$ cat src/rtl/regfile_wb_pkg.sv
// Shared types and helpers for the register-file write-back path: load funct3
// codes, the queued write entry, and load byte/halfword extraction.
package regfile_wb_pkg;

    localparam int WB_XLEN = 32;

    localparam logic [2:0] LB  = 3'b000;
    localparam logic [2:0] LH  = 3'b001;
    localparam logic [2:0] LW  = 3'b010;
    localparam logic [2:0] LBU = 3'b100;
    localparam logic [2:0] LHU = 3'b101;

    typedef struct packed {
        logic [4:0]         rd;
        logic [WB_XLEN-1:0] data;
    } wb_entry_t;

    // Unlisted funct3 encodings fall back to a full-word load.
    function automatic logic [WB_XLEN-1:0] load_extend(
        input logic [WB_XLEN-1:0] data,
        input logic [2:0]         funct3,
        input logic [1:0]         addr_lo
    );
        logic [7:0]         byte_sel;
        logic [15:0]        half_sel;
        logic [WB_XLEN-1:0] result;
        case (addr_lo)
            2'd0:    byte_sel = data[7:0];
            2'd1:    byte_sel = data[15:8];
            2'd2:    byte_sel = data[23:16];
            default: byte_sel = data[31:24];
        endcase
        half_sel = addr_lo[1] ? data[31:16] : data[15:0];
        case (funct3)
            LB:      result = {{(WB_XLEN-8){byte_sel[7]}}, byte_sel};
            LH:      result = {{(WB_XLEN-16){half_sel[15]}}, half_sel};
            LBU:     result = {{(WB_XLEN-8){1'b0}}, byte_sel};
            LHU:     result = {{(WB_XLEN-16){1'b0}}, half_sel};
            default: result = data;
        endcase
        return result;
    endfunction

endpackage

$ cat src/rtl/regfile_writeback_load_queue.sv
// wb_load_queue: circular FIFO of extended load results, with a per-entry
// valid/rd view so the top can answer pending-destination queries.
module wb_load_queue
    import regfile_wb_pkg::*;
#(
    parameter int DEPTH = 4
) (
    input  logic                  clk,
    input  logic                  reset,
    input  logic                  push,
    input  wb_entry_t             push_entry,
    input  logic                  pop,
    output wb_entry_t             head_entry,
    output logic                  full,
    output logic                  empty,
    output logic [DEPTH-1:0]      entry_valid,
    output logic [DEPTH-1:0][4:0] entry_rd
);

    localparam int PTR_W = $clog2(DEPTH);
    localparam int CNT_W = PTR_W + 1;

    logic [PTR_W-1:0] rd_ptr_reg;
    logic [PTR_W-1:0] wr_ptr_reg;
    logic [CNT_W-1:0] count_reg;
    wb_entry_t        mem [DEPTH];

    always_ff @(posedge clk or posedge reset) begin
        if (reset) begin
            rd_ptr_reg <= '0;
            wr_ptr_reg <= '0;
            count_reg  <= '0;
        end else begin
            if (push) begin
                wr_ptr_reg <= wr_ptr_reg + PTR_W'(1);
            end
            if (pop) begin
                rd_ptr_reg <= rd_ptr_reg + PTR_W'(1);
            end
            case ({push, pop})
                2'b10:   count_reg <= count_reg + CNT_W'(1);
                2'b01:   count_reg <= count_reg - CNT_W'(1);
                default: count_reg <= count_reg;
            endcase
        end
    end

    // Storage needs no reset: validity comes from the pointers and count.
    always_ff @(posedge clk) begin
        if (push) begin
            mem[wr_ptr_reg] <= push_entry;
        end
    end

    assign head_entry = mem[rd_ptr_reg];
    assign full       = (count_reg == CNT_W'(DEPTH));
    assign empty      = (count_reg == '0);

    // An entry is live when its distance from the read pointer is below the count.
    generate
        for (genvar gi = 0; gi < DEPTH; gi++) begin : g_entry
            logic [PTR_W-1:0] offset;
            assign offset          = PTR_W'(gi) - rd_ptr_reg;
            assign entry_valid[gi] = ({1'b0, offset} < count_reg);
            assign entry_rd[gi]    = mem[gi].rd;
        end
    endgenerate

endmodule

$ cat src/rtl/regfile_writeback.sv
// Register-file write port arbiter: ALU results take priority, loads drain from
// a small queue. Optional same-edge load bypass under REGFILE_WB_BYPASS_EN.
module regfile_writeback
    import regfile_wb_pkg::*;
#(
    parameter int LQ_DEPTH = 4,
    parameter int XLEN     = WB_XLEN
) (
    input  logic            clk,
    input  logic            reset,
    input  logic            alu_valid,
    input  logic [4:0]      alu_rd,
    input  logic [XLEN-1:0] alu_result,
    input  logic            ld_valid,
    output logic            ld_ready,
    input  logic [4:0]      ld_rd,
    input  logic [XLEN-1:0] ld_data,
    input  logic [2:0]      ld_funct3,
    input  logic [1:0]      ld_addr_lo,
    input  logic [4:0]      query_reg,
    output logic            query_hit,
    output logic            RegWrite,
    output logic [4:0]      write_register,
    output logic [XLEN-1:0] write_data
);

    logic                     alu_write;
    logic                     ld_accept;
    logic                     ld_bypass;
    wb_entry_t                ld_entry;
    logic                     lq_push;
    logic                     lq_pop;
    wb_entry_t                lq_head;
    logic                     lq_full;
    logic                     lq_empty;
    logic [LQ_DEPTH-1:0]      lq_valid;
    logic [LQ_DEPTH-1:0][4:0] lq_rd;
    logic [LQ_DEPTH-1:0]      entry_hit;

    logic            we_reg,   we_next;
    logic [4:0]      rd_reg,   rd_next;
    logic [XLEN-1:0] data_reg, data_next;

    // Writes to x0 are meaningless, so they never claim the port.
    assign alu_write = alu_valid && (alu_rd != 5'd0);
    assign ld_ready  = !lq_full;
    assign ld_accept = ld_valid && ld_ready;

    assign ld_entry.rd   = ld_rd;
    assign ld_entry.data = load_extend(ld_data, ld_funct3, ld_addr_lo);

`ifdef REGFILE_WB_BYPASS_EN
    assign ld_bypass = ld_accept && lq_empty && !alu_write && (ld_rd != 5'd0);
`else
    assign ld_bypass = 1'b0;
`endif

    assign lq_push = ld_accept && (ld_rd != 5'd0) && !ld_bypass;

    wb_load_queue #(
        .DEPTH(LQ_DEPTH)
    ) u_load_queue (
        .clk        (clk),
        .reset      (reset),
        .push       (lq_push),
        .push_entry (ld_entry),
        .pop        (lq_pop),
        .head_entry (lq_head),
        .full       (lq_full),
        .empty      (lq_empty),
        .entry_valid(lq_valid),
        .entry_rd   (lq_rd)
    );

    // Bypass only fires with an empty queue, so it can never reorder loads.
    always_comb begin
        we_next   = 1'b0;
        rd_next   = 5'd0;
        data_next = '0;
        lq_pop    = 1'b0;
        if (alu_write) begin
            we_next   = 1'b1;
            rd_next   = alu_rd;
            data_next = alu_result;
        end else if (!lq_empty) begin
            lq_pop    = 1'b1;
            we_next   = 1'b1;
            rd_next   = lq_head.rd;
            data_next = lq_head.data;
        end else if (ld_bypass) begin
            we_next   = 1'b1;
            rd_next   = ld_entry.rd;
            data_next = ld_entry.data;
        end
    end

    always_ff @(posedge clk or posedge reset) begin
        if (reset) begin
            we_reg   <= 1'b0;
            rd_reg   <= 5'd0;
            data_reg <= '0;
        end else begin
            we_reg   <= we_next;
            rd_reg   <= rd_next;
            data_reg <= data_next;
        end
    end

    assign RegWrite       = we_reg;
    assign write_register = rd_reg;
    assign write_data     = data_reg;

    generate
        for (genvar gi = 0; gi < LQ_DEPTH; gi++) begin : g_hit
            assign entry_hit[gi] = lq_valid[gi] && (lq_rd[gi] == query_reg);
        end
    endgenerate

    assign query_hit = (query_reg != 5'd0) &&
                       ((|entry_hit) || (we_reg && (rd_reg == query_reg)));

endmodule

$ cat config.mk
export PLATFORM = asap7
export DESIGN_NAME = regfile_writeback
export DESIGN_NICKNAME = d
export VERILOG_FILES = /design/src/rtl/regfile_wb_pkg.sv /design/src/rtl/regfile_writeback_load_queue.sv /design/src/rtl/regfile_writeback.sv
export SDC_FILE = /design/constraint.sdc
export NUM_CORES = 1
export LEC_CHECK = 0
export BUFFER_PORTS_ARGS = -buffer_cell BUFx2_ASAP7_75t_R
export CAP_MARGIN = 20
export CORE_ASPECT_RATIO = 1.2
export CORE_MARGIN = 1
export CORE_UTILIZATION = 25
export CORNER = BC
export CTS_CLUSTER_SIZE = 28
export DETAILED_ROUTE_END_ITERATION = 10
export SLEW_MARGIN = 0
export SYNTH_ARGS = -nofsm -noshare
export SYNTH_HDL_FRONTEND = slang
export SYNTH_SLANG_ARGS = --single-unit
$ cat constraint.sdc
# times in ps, capacitances in fF
create_clock -name clk -period 640 [get_ports clk]
set_clock_uncertainty 20 [all_clocks]
set_input_delay 0 -clock clk [delete_from_list [all_inputs] [get_ports clk]]
set_output_delay 0 -clock clk [all_outputs]
set_load 2 [all_outputs]
Word level (Yosys, flattened, before mapping)
Memory sizes are Yosys's and may differ from the RTL's.
Cells that the tools add are included.
W data, S select, Z words.
{"block": "totals", "regBits": 45, "mem_bits_rw": 148, "in_bits": 88, "output_inout_bits": 40, "elab_cells": 64, "memories": 1}
{"block": "classes", "addsub": 8, "n_lt_le_gt_ge": 4, "n_eq_ne": 13, "n_mux": 13, "reduce_logical": 19}
{"memory": "u_load_queue.mem", "depth": 4, "width": 37, "rd": 5, "rd_ports_with_merged_regs": 0, "write_ports": 1, "line_no": "regfile_writeback_load_queue.sv:26", "text": "wb_entry_t mem [DEPTH];"}
{"operator": "$pmux W32 S4", "count": 1}
{"operator": "$mux W32", "count": 2}
{"operator": "$eq A5 B5 Y1", "count": 5}
{"operator": "$pmux W8 S3", "count": 1}
{"operator": "$mux W16", "count": 1}
{"operator": "$reduce_bool A5 Y1", "count": 3}
{"operator": "$lt A2 B3 Y1", "count": 4}
{"operator": "$mux W5", "count": 2}
{"operator": "$eq A3 B3 Y1 const B", "count": 3}
{"operator": "$logic_and A1 B1 Y1", "count": 9}
{"operator": "$logic_not A3 Y1", "count": 2}
{"operator": "$pmux W3 S2", "count": 1}
{"operator": "$mux W1", "count": 5}
{"operator": "$add A2 B1 Y2 const B", "count": 2}
{"operator": "$eq A2 B1 Y1 const B", "count": 2}
{"operator": "$eq A2 B2 Y1 const B", "count": 2}
{"operator": "$reduce_or A4 Y1", "count": 1}
{"operator": "$sub A1 B2 Y2 const A", "count": 2}
{"operator": "$sub A2 B2 Y2 const A", "count": 2}
{"operator": "$add A3 B1 Y3 const B", "count": 1}
{"operator": "$eq A3 B1 Y1 const B", "count": 1}
{"operator": "$sub A3 B1 Y3 const B", "count": 1}
{"operator": "$logic_not A2 Y1", "count": 1}
{"operator": "$reduce_bool A2 Y1", "count": 1}
{"operator": "other kinds (2)", "count": 2}

Longest topological paths before layout
Gate-level depths: netlist (run 1).
{"block": "depth", "ltp_word": 6, "depth_mapped": 9, "ltp_nobuf": 5}

Modules after synthesis
A second synthesis (run 1) with hierarchy kept.
{"block": "hier_totals", "cells_unflattened": 1127, "hier_area_um2": 147.068}
{"mod": "wb_load_queue", "n_inst": 1, "cells_per_inst": 812, "area_per_inst_um2": 107.061, "seq_area_each_um2": 45.810}
{"mod": "regfile_writeback", "n_inst": 1, "cells_per_inst": 315, "area_per_inst_um2": 40.008, "seq_area_each_um2": 14.405}

Worst setup path before layout (run 1)
Ideal clock, no wire load.
{"block": "synth_path", "kind": "register -> register", "startpoint": "register u_load_queue.count_reg[0]", "endpoint": "memory u_load_queue.mem[2][22] in the netlist's numbering", "setup_ps": 15.1, "arrival_time_ps": 194.4, "t_required_ps": 604.9, "setup_slack_ps": 410.5, "path_stages_with_launch": 10, "n_path_buf": 4, "period_less_slack_ps": 229.5, "cell_sequence": "DFFASRHQNx1 -> BUFx6f -> AND2x4 -> AO221x1 -> BUFx3 -> OR3x1 -> BUFx6f -> BUFx12f -> NAND2x1 -> OA21x2"}
{"block": "synth_between", "elab_chain_len": 6}
{"element": "start: declaration", "line_no": "regfile_writeback_load_queue.sv:25", "text": "logic [CNT_W-1:0] count_reg;"}
{"element": "start signal: assignment", "line_no": "regfile_writeback_load_queue.sv:41", "text": "2'b10: count_reg <= count_reg + CNT_W'(1);"}
{"element": "start signal: assignment", "line_no": "regfile_writeback_load_queue.sv:42", "text": "2'b01: count_reg <= count_reg - CNT_W'(1);"}
{"element": "start signal: assignment", "line_no": "regfile_writeback_load_queue.sv:43", "text": "default: count_reg <= count_reg;"}
{"element": "$eq A3 B3 Y1", "line_no": "regfile_writeback_load_queue.sv:56", "text": "assign full = (count_reg == CNT_W'(DEPTH));"}
{"element": "$logic_not A1 Y1", "line_no": "regfile_writeback.sv:46", "text": "assign ld_ready = !lq_full;"}
{"element": "$logic_and A1 B1 Y1", "line_no": "regfile_writeback.sv:47", "text": "assign ld_accept = ld_valid && ld_ready;"}
{"element": "$logic_and A1 B1 Y1", "line_no": "regfile_writeback.sv:58", "text": "assign lq_push = ld_accept && (ld_rd != 5'd0) && !ld_bypass;"}
{"element": "$mux W1", "line_no": "regfile_writeback_load_queue.sv:50", "text": "if (push) begin"}
{"element": "$mux W1 (implied by the code)", "line_no": "regfile_writeback_load_queue.sv:51", "text": "mem[wr_ptr_reg] <= push_entry;"}
{"element": "end: declaration", "line_no": "regfile_writeback_load_queue.sv:26"}
Every way passes these cells.

Worst setup path in the final report (run 1)
{"block": "layout_path", "startpoint": "register u_load_queue.rd_ptr_reg[0]", "endpoint": "register data_reg[9] (netlist: write_data[9])"}
{"block": "layout_between", "elab_chain_len": 3}
{"element": "start: declaration", "line_no": "regfile_writeback_load_queue.sv:23", "text": "logic [PTR_W-1:0] rd_ptr_reg;"}
{"element": "start signal: assignment", "line_no": "regfile_writeback_load_queue.sv:38", "text": "rd_ptr_reg <= rd_ptr_reg + PTR_W'(1);"}
{"element": "$mem_v2 Z4 W37"}
{"element": "$mux W32", "line_no": "regfile_writeback.sv:85", "text": "end else if (!lq_empty) begin"}
{"element": "$mux W32", "line_no": "regfile_writeback.sv:81", "text": "if (alu_write) begin"}
{"element": "net data_next[9]", "line_no": "regfile_writeback.sv:42", "text": "logic [XLEN-1:0] data_reg, data_next;"}
{"element": "end signal: assignment", "line_no": "regfile_writeback.sv:105", "text": "data_reg <= data_next;"}
{"element": "end: declaration", "line_no": "regfile_writeback.sv:42"}
The timed path passes the listed nets, and every way through them passes these cells.
A chain may end at the register's enable or synchronous reset.

==> results of run 1 <==
==> how the worst max path moves through the flow <==
stage	startpoint	depth (start not counted)	slack (ps)	to
after global placement	u_load_queue.count_reg[1]	6	325	u_load_queue.mem[3][20]
after CTS	u_load_queue.rd_ptr_reg[0]	7	272	query_hit
after detailed placement	u_load_queue.count_reg[1]	6	323	u_load_queue.mem[3][20]
final	u_load_queue.rd_ptr_reg[0]	7	277	write_data[9]
after global routing	u_load_queue.rd_ptr_reg[0]	7	263	query_hit
after floorplan	u_load_queue.count_reg[0]	9	411	u_load_queue.mem[2][22]
==> area by class of cell <==
type,count,area [µm²],share of cell area (%)
multi-input cells,683,70.9,36.0
flip-flops and latches,193,60.2,30.5
repair buffers,592,43.4,22.0
clock buffers,21,6.65,3.37
well taps,194,5.66,2.87
inverters,124,5.45,2.77
clock inverters,11,2.97,1.51
tie cells,45,1.97,0.998
==> power breakdown <==
part | switching (W) | internal [W] | leakage, nW | total [W]
sequential | 0.000170 | 0.000855 | 26.8 | 0.00103
combinational | 0.000604 | 0.000779 | 76.9 | 0.00138
clock | 0.000223 | 0.000319 | 7.97 | 0.000542
==> placed cells by master, fill, tap and decap left out, types with 47 or more instances in the layout <==
master / netlist / routed
OA211x2: 47 / 47
AND2x2: 82 / 82
NAND2x1: 120 / 120
AOI21x1: 72 / 72
OA21x2: 76 / 76
AO21x1: 73 / 73
OAI21x1: 49 / 49
DFFHQNx1: 148 / 148
BUFx2: 56 / 582
INVx1: 122 / 122
==> per-layer routing <==
metal	wire [µm]	vias up
M5	145	0
M7	0	-
M3	2060	514
M6	0	0
M4	226	116
M1	-	4725
M2	1520	6538
==> cell families after synthesis <==
| kind of cell | count (synthesis) | synth area share [%] |
|---|---|---|
| XOR/XNOR | 31 | 3.44 |
| flip-flops | 193 | 41.6 |
| AND/OR/NAND/NOR | 273 | 16.8 |
| buffers and inverters | 213 | 9.35 |
| other | 1 | 0.0302 |
| AO/OA/AOI/OAI | 379 | 28.8 |
==> worst register-to-register path, stage by stage, from the launching register on <==
cell and delay (ps):
DFFASRHQNx1 108, BUFx6f 59, NAND2x1 78, OA211x2 23, AO21x1 15, AO32x1 19
BUFx2 14, BUFx2 12
==> metrics by stage <==
step / area [µm²] / hold WS, ps
after global placement: 154 / -3.52
after CTS: 185 / -39.4
final: 197 / -1.08
after global routing: 197 / 0.386
after floorplan: 147 / -17.1
after detailed placement: 154 / -3.67
==> repair_timing <==
item                                   4_1_cts  5_1_grt
endpoints found under the hold margin      236       78
setup buffers                                0        0
hold buffers                               285      170
setup endpoints to repair                    0        0
gates resized for setup                      0        0
==> synthesized netlist by cell type <==
library cell	count
DFFHQNx1	148
INVx1	122
NAND2x1	120
AND2x2	82
OA21x2	76
AO21x1	73
AOI21x1	72
BUFx2	56
OAI21x1	49
OA211x2	47
DFFASRHQNx1	45
AO32x1	37
OR2x2	32
XOR2x2	20
BUFx3	14
NOR2x1	14
AO22x1	11
XNOR2x2	11
BUFx6f	9
BUFx4f	8
AND3x1	7
OR3x1	6
AO221x1	4
OA22x2	4
OR5x1	4
AND5x1	3
OAI22x1	3
BUFx12f	2
INVx2	2
OR4x1	2
AND2x4	1
AND4x1	1
AOI211x1	1
AOI221x1	1
NOR3x1	1
OA31x2	1
TIEHIx1	1
==> impl_metrics.json, run 1 <==
{
  "synth_cells": 1090,
  "place_inst": 1376,
  "vias": 11900,
  "fmax_ghz": 2.75,
  "die_w_um": 24.0,
  "path_common_cell": "BUFx2",
  "synth.cell_area_um2": 145,
  "clk_pin_slew_ps": 12,
  "final_util_pct": 34.3,
  "path_max_fanout": 70,
  "drive_above_1_share_pct": 53.9,
  "dp_slack_ps": 323,
  "cp_top_family": "flip-flops",
  "finalCritPeriodShare_pct": 56.8,
  "dp.final_hpwl_um": 2460,
  "crit_path_start_kind": "register",
  "grt_max_degree": 71,
  "crit_required_ps": 666,
  "grt_pass1_vias": 10600,
  "worst-path-buf-inv": 3,
  "die-area_um2": 679,
  "worstSetupPathType": "reg -> reg",
  "fill_cells": 2698,
  "hold_viol": 2,
  "outcome": "complete, but fails checks",
  "cts_buffers": 17,
  "clock-sinks": 193,
  "r2r_start": "u_load_queue.rd_ptr_reg[0]",
  "holdCritStartpoint": "ld_data[2]",
  "routed_wl_um": 3940,
  "cts_tree": "done",
  "num_antenna_cells": 0,
  "max_stage_delay_ps": 108,
  "cts.htree.levels": 4,
  "area_growth_pct": 36.3,
  "clock_latency_ps": 63,
  "synth_top_area_cell": "DFFHQNx1",
  "largest_reg_flops": 148,
  "worst_ir_drop_vdd_mv": 4.38,
  "rsz0062_at_grt": "false",
  "avgSynthCellArea_um2": 0.133,
  "instances_no_fill": 1863,
  "critPathArrivalTime_ps": 389,
  "grt.total_usage_pct": 6.80,
  "rows": 97,
  "slew_headroom_pct": 31.7,
  "ys_types": 37,
  "drc_errors": 0,
  "grt.overflow.total": 0,
  "drtIter0Drc": 178,
  "holdCritPathClass": "in -> reg",
  "fin_setup_tns_ps": 0,
  "core_area_um2": 574,
  "min_path_cells": 7,
  "m4_usage_pct": 1.65,
  "cts.path.max_buffers": 2,
  "maxSlewViolCount": 0,
  "routabilityCongestion": 0.531,
  "crit-reg2reg-capture": "write_data[9]",
  "max-cap-violations": 0,
  "grt_pass1_wl_um": 5730,
  "reg2reg_slack_ps": 277,
  "reg2regPathDepth": 7,
  "crit_slowest_cell": "DFFASRHQNx1",
  "path_cells": "BUFx6f -> NAND2x1 -> OA211x2 -> AO21x1 -> AO32x1 -> BUFx2 -> BUFx2",
  "m2_usage_pct": 14.4,
  "io_pins": 128,
  "violations": "hold timing",
  "die_y_um": 28.4,
  "cts_root_buf": "BUFx8",
  "synth_area_leaders": "DFFHQNx1 30%, DFFASRHQNx1 12%, NAND2x1 7.3%",
  "ys_seq_area_share_pct": 41.6,
  "routed_via_density": 6.38,
  "synth.top_cell.area_share_pct": 29.8,
  "port_buffers": 127,
  "p_total_w": 0.00295,
  "fin_hold_ws_ps": -1.08,
  "worstMarginPinSlew_ps": 219,
  "ant_nets": 0,
  "largest_register": "u_load_queue.mem",
  "hold_end": "u_load_queue.mem[0][2]",
  "drtPass1Iterations": 4,
  "layout_min_cycle_time_ps": 363,
  "setup_viol": 0,
  "p_leak_nw": 112,
  "finalNetCount": 1744,
  "yosys_warnings": 1,
  "grtUsagem3_pct": 14.8,
  "wl_per_cell_um": 2.12,
  "grt.busiest_layer": "M3",
  "setup_ws_ps": 277,
  "p_per_area_nw_per_um2": 15000,
  "synth_seq_cells": 193,
  "worstSetupEndpointType": "register",
  "initial_core_util_pct": 25.2
}
No activity file was read; power rests on OpenSTA's default activity.
==> run 2: changes to the inputs <==
- clock period: 640 -> 332 ps (I/O delays scaled with it)
==> run 2 against run 1 <==
Compared with the run above:
- cell count grew 2.6%
- flip-flop and latch count is the same
- the flow now finishes without violations
- clock-buffer cell count grew 3
- highest routed layer is now M6
- sequential power rose by 91%
- critical path type is now reg -> out
- total power is 94% higher
==> impl_metrics.json, run 2 (synthesis results as in run 1) <==
{
  "drc_errors": 0,
  "routed_via_density": 6.35,
  "cts_tree": "done",
  "largest_register": "u_load_queue.mem",
  "grt.overflow.total": 0,
  "grt_pass1_wl_um": 5760,
  "io_pins": 128,
  "fmax_ghz": 3.27,
  "finalCritPeriodShare_pct": 92.1,
  "max-cap-violations": 0,
  "drtIter0Drc": 178,
  "clock-sinks": 193,
  "die-area_um2": 679,
  "combPwrFrac_pct": 47.5,
  "rows": 97,
  "drive_above_1_share_pct": 55.3,
  "ant_nets": 0,
  "fin_setup_tns_ps": 0,
  "worstSetupEndpointType": "output port",
  "layout_min_cycle_time_ps": 306,
  "setup_ws_ps": 26.4,
  "initial_core_util_pct": 25.2,
  "worstMarginPinSlew_ps": 174,
  "core_area_um2": 574,
  "clk_pin_slew_ps": 11,
  "cts_root_buf": "BUFx8",
  "finalNetCount": 1793,
  "switchingPower_w": 0.00192,
  "p_per_area_nw_per_um2": 28600,
  "slew_headroom_pct": 45.5,
  "worst-path-buf-inv": 3,
  "fill_cells": 2707,
  "crit_path_start_kind": "register",
  "routed_wl_um": 3950,
  "cts_setup_buffers": 0,
  "max_stage_delay_ps": 72,
  "p_sw_share_pct": 33.4,
  "num_antenna_cells": 0,
  "dp.final_hpwl_um": 2600,
  "die_w_um": 24.0,
  "cts.htree.levels": 4,
  "rsz0062_at_grt": "false",
  "clockPowerShare_pct": 18.1,
  "path_max_fanout": 16,
  "largest_reg_flops": 148,
  "grt_pass1_vias": 10700,
  "setup_viol": 0,
  "final_common_cell": "BUFx2",
  "vias": 12100,
  "fin_hold_ws_ps": 0.177,
  "cts_buffers": 17,
  "cp_top_family": "buffers and inverters",
  "drtPass1Iterations": 3,
  "p_leak_nw": 115,
  "die_y_um": 28.4,
  "seq_power_share_pct": 34.4,
  "grt.total_usage_pct": 6.88,
  "mostFrequentLayoutCells": "614 x BUFx2, 148 x DFFHQNx1, 121 x INVx1",
  "p_int_w": 0.00381,
  "worstSetupPathType": "reg -> out",
  "crit_required_ps": 312,
  "clock_latency_ps": 66,
  "area_growth_pct": 38.4,
  "routabilityCongestion": 0.537,
  "worst_ir_drop_vdd_mv": 10.9,
  "dp_slack_ps": 61.9,
  "holdCritPathClass": "in -> reg",
  "crit_slowest_cell": "DFFASRHQNx1",
  "outcome": "complete, no violations",
  "critPathArrivalTime_ps": 286,
  "port_buffers": 127,
  "maxSlewViolCount": 0,
  "cts.path.max_buffers": 2,
  "hold_viol": 0,
  "path_cells": "INVx2 -> BUFx3 -> AO21x1 -> NAND2x1 -> AO32x1 -> OA21x2 -> BUFx2",
  "grt_max_degree": 49,
  "wl_per_cell_um": 2.07
}
-- run 2: cell count changes in the layout (fill, tap and decap cells not counted), moves of 2 or more --
cell          change
BUFx2            +32
BUFx3            +16
BUFx6f            +2
CKINVDCx5p33      -2
CKINVDCx8         -2
-- run 2: area by class of cell --
cell class	count	area [µm²]	area share [%]
Multi-Input combinational cell	683	70.9	35.4
Sequential cell	193	60.2	30.1
Timing Repair Buffer	641	47.3	23.6
Clock buffer	24	7.06	3.52
Tap cell	194	5.66	2.82
Inverter	124	5.47	2.73
Tie cell	45	1.97	0.982
Clock inverter	8	1.75	0.873
-- run 2: metrics by stage --
step	instance area [µm²]	instances	util (%)	total power (W)
global route	200	1912	34.9	0.00593
finish	200	1912	34.9	0.00573
global placement	156	1394	27.2	0.00435
floorplan	147	1134	-	0.00408
CTS	186	1713	32.4	0.00562
detailed placement	156	1394	27.2	0.00437
-- run 2: power groups by stage --
stage,clock (W),sequential (W),combinational (W)
after detailed placement,0,0.00200,0.00238
final,0.00104,0.00197,0.00272
after CTS,0.00105,0.00197,0.00260
after floorplan,0,0.00193,0.00215
after global placement,0,0.00199,0.00236
after global routing,0.00108,0.00200,0.00285
-- run 2: path summary, 6_finish.rpt --
check | start | end | slack [ps] | cells after the start
worst max register to register | u_load_queue.count_reg[2] | u_load_queue.mem[2][12] | 48 | 6
worst min-delay path | ld_data[9] | u_load_queue.mem[1][9] | 0.2 | 7
worst min register to register | u_load_queue.mem[1][24] | u_load_queue.mem[1][24] | 24 | 2
min in group asynchronous | reset | RegWrite | 13 | 7
worst max-delay path | u_load_queue.rd_ptr_reg[1] | query_hit | 26 | 7
max in group asynchronous | reset | write_data[9] | 239 | 7
-- run 2: per-layer routing --
metal	part of all wire [%]	global-route usage (%)	routed length [µm]	vias up
M1	-	-	-	4823
M2	38	14.7	1510	6632
M3	52	14.5	2040	568
M4	6.1	1.88	240	112
M5	3.8	2.41	151	2
M6	0.076	0	3	0
M7	0	0	0	-
-- run 2: tightest hold or removal path: stages --
cell	delay, ps
BUFx2	11
BUFx2	12
BUFx2	13
INVx1	5
BUFx2	11
AO22x1	27
AOI21x1	10
-- run 2: timing repair --
| item | 4_1_cts | 5_1_grt |
|---|---|---|
| endpoints found under the hold margin | 236 | 83 |
| resized for setup | 0 | 1 |
| hold buffers | 287 | 199 |
| endpoints found under the setup margin | 0 | 1 |
==> run 3: changes to the inputs <==
- CORE_MARGIN: 1 -> 1.2
- CORE_UTILIZATION: 25 -> 44
- PLACE_DENSITY: not set -> 0.67
==> run 3 against run 2 <==
Compared with the run above:
- worst setup slack better by 15 ps
- worst hold slack better by 2.8 ps
- register-to-register slack worse by 2 ps
- via count up 3.7%
- largest cell class unchanged
==> impl_metrics.json, run 3 (synthesis results as in run 1) <==
{
  "seq_area_um2": 60.2,
  "max-cap-violations": 0,
  "finalInstanceArea_um2": 203,
  "io_pins": 128,
  "finalCritPeriodShare_pct": 87.7,
  "grt.overflow.total": 0,
  "die-area_um2": 422,
  "p_leak_nw": 117,
  "crit_slowest_cell": "BUFx3",
  "routabilityCongestion": 0.555,
  "finalNetCount": 1873,
  "mostFrequentLayoutCells": "695 x BUFx2, 148 x DFFHQNx1, 122 x INVx1",
  "cts_root_buf": "BUFx4",
  "routed_wl_um": 3860,
  "routed_via_density": 6.48,
  "num_antenna_cells": 0,
  "drtIter0Drc": 212,
  "worst_ir_drop_vdd_mv": 11.6,
  "clock_latency_ps": 66,
  "largest_register": "u_load_queue.mem",
  "port_buffers": 127,
  "setup_viol": 0,
  "drc_errors": 0,
  "wl_per_cell_um": 1.98,
  "path_cells": "BUFx3 -> NOR2x1 -> AO221x1 -> NAND2x1 -> AO221x1 -> OA21x2 -> BUFx2",
  "rsz0062_at_grt": "false",
  "fin_setup_tns_ps": 0,
  "area_growth_pct": 40.0,
  "dp.final_hpwl_um": 2190,
  "die_y_um": 22.3,
  "layout_min_cycle_time_ps": 291,
  "die_w_um": 19.0,
  "ant_nets": 0,
  "instances_no_fill": 1944,
  "rows": 73,
  "maxSlewViolCount": 0,
  "worstSetupEndpointType": "output port",
  "max_stage_delay_ps": 47,
  "path_common_cell": "AO221x1",
  "clk_pin_slew_ps": 14,
  "multi_input_area_um2": 70.9,
  "crit_path_start_kind": "register",
  "cts_setup_buffers": 0,
  "p_total_w": 0.00562,
  "p_per_area_nw_per_um2": 27800,
  "drtPass1Iterations": 4,
  "outcome": "complete, no violations",
  "cts_buffers": 17,
  "clock-sinks": 193,
  "crit_required_ps": 312,
  "drive_above_1_share_pct": 57.2,
  "fill_cells": 1552,
  "fmax_ghz": 3.44,
  "path_max_fanout": 43,
  "slew_headroom_pct": 58.0,
  "worstMarginPinSlew_ps": 134,
  "vias": 12600,
  "place_inst": 1344,
  "worstSetupPathType": "reg -> out",
  "final_common_cell": "BUFx2",
  "holdCritPathClass": "in -> reg",
  "grt_pass1_vias": 10400,
  "grt_max_degree": 49,
  "critPathArrivalTime_ps": 271,
  "dp_slack_ps": 71.0,
  "largest_reg_flops": 148,
  "grt.total_usage_pct": 9.81,
  "cts.htree.levels": 4,
  "cts_tree": "done",
  "hold_viol": 0,
  "placed_cell_area_um2": 155,
  "setup_ws_ps": 40.9,
  "core_area_um2": 325,
  "cts.path.max_buffers": 2,
  "initial_core_util_pct": 44.6,
  "grt_pass1_wl_um": 5320
}
[run 3: per-stage QoR]
stage               utilization [%]  hold WS (ps)
floorplan                         -         -17.1
global placement               47.6         -3.56
detailed placement             47.6         -3.93
CTS                            55.9         -48.8
global route                   62.4          1.66
finish                         62.4          2.96
[run 3: cell type report]
class                           count  area share [%]
Clock buffer                       21            2.53
Clock inverter                     11           0.691
Inverter                          124            2.69
Multi-Input combinational cell    683            35.0
Sequential cell                   193            29.7
Tap cell                          146            2.10
Tie cell                           45           0.972
Timing Repair Buffer              721            26.3
[run 3: critical path: cells and delay by family, from the launching register on]
family                 cells  cell delay (ps)
AOI/OAI and AO/OA          3               66
DFF                        1               43
buffers and inverters      2               61
and+or+nand+nor            2               27
[run 3: worst paths after layout]
path | startpoint | endpoint | slack (ps) | cells past startpoint
worst max-delay path | u_load_queue.rd_ptr_reg[1] | query_hit | 41 | 7
max in group asynchronous | reset | write_data[19] | 256 | 8
worst min register to register | u_load_queue.mem[1][25] | u_load_queue.mem[1][25] | 24 | 2
worst max register to register | u_load_queue.rd_ptr_reg[0] | write_data[9] | 47 | 8
worst min-delay path | alu_valid | RegWrite | 3 | 5
min in group asynchronous | reset | write_data[6] | 6 | 8
[run 3: where the power goes]
part	internal, W	switching, W
combinational	0.00160	0.00121
sequential	0.00165	0.000314
clock	0.000473	0.000378
[run 3: routing by layer]
metal | wire (µm) | global-route usage [%] | up-vias | share of wire (%)
M7 | 0 | 0 | - | 0
M2 | 1390 | 22.0 | 6790 | 36
M5 | 121 | 2.54 | 0 | 3.1
M3 | 2030 | 20.7 | 710 | 53
M1 | - | - | 4983 | -
M4 | 306 | 2.35 | 106 | 7.9
M6 | 0 | 0 | 0 | 0
[run 3: timing repair]
action | 4_1_cts | 5_1_grt
gates resized for setup | 0 | 0
hold buffers | 277 | 291
hold endpoints to repair | 212 | 152
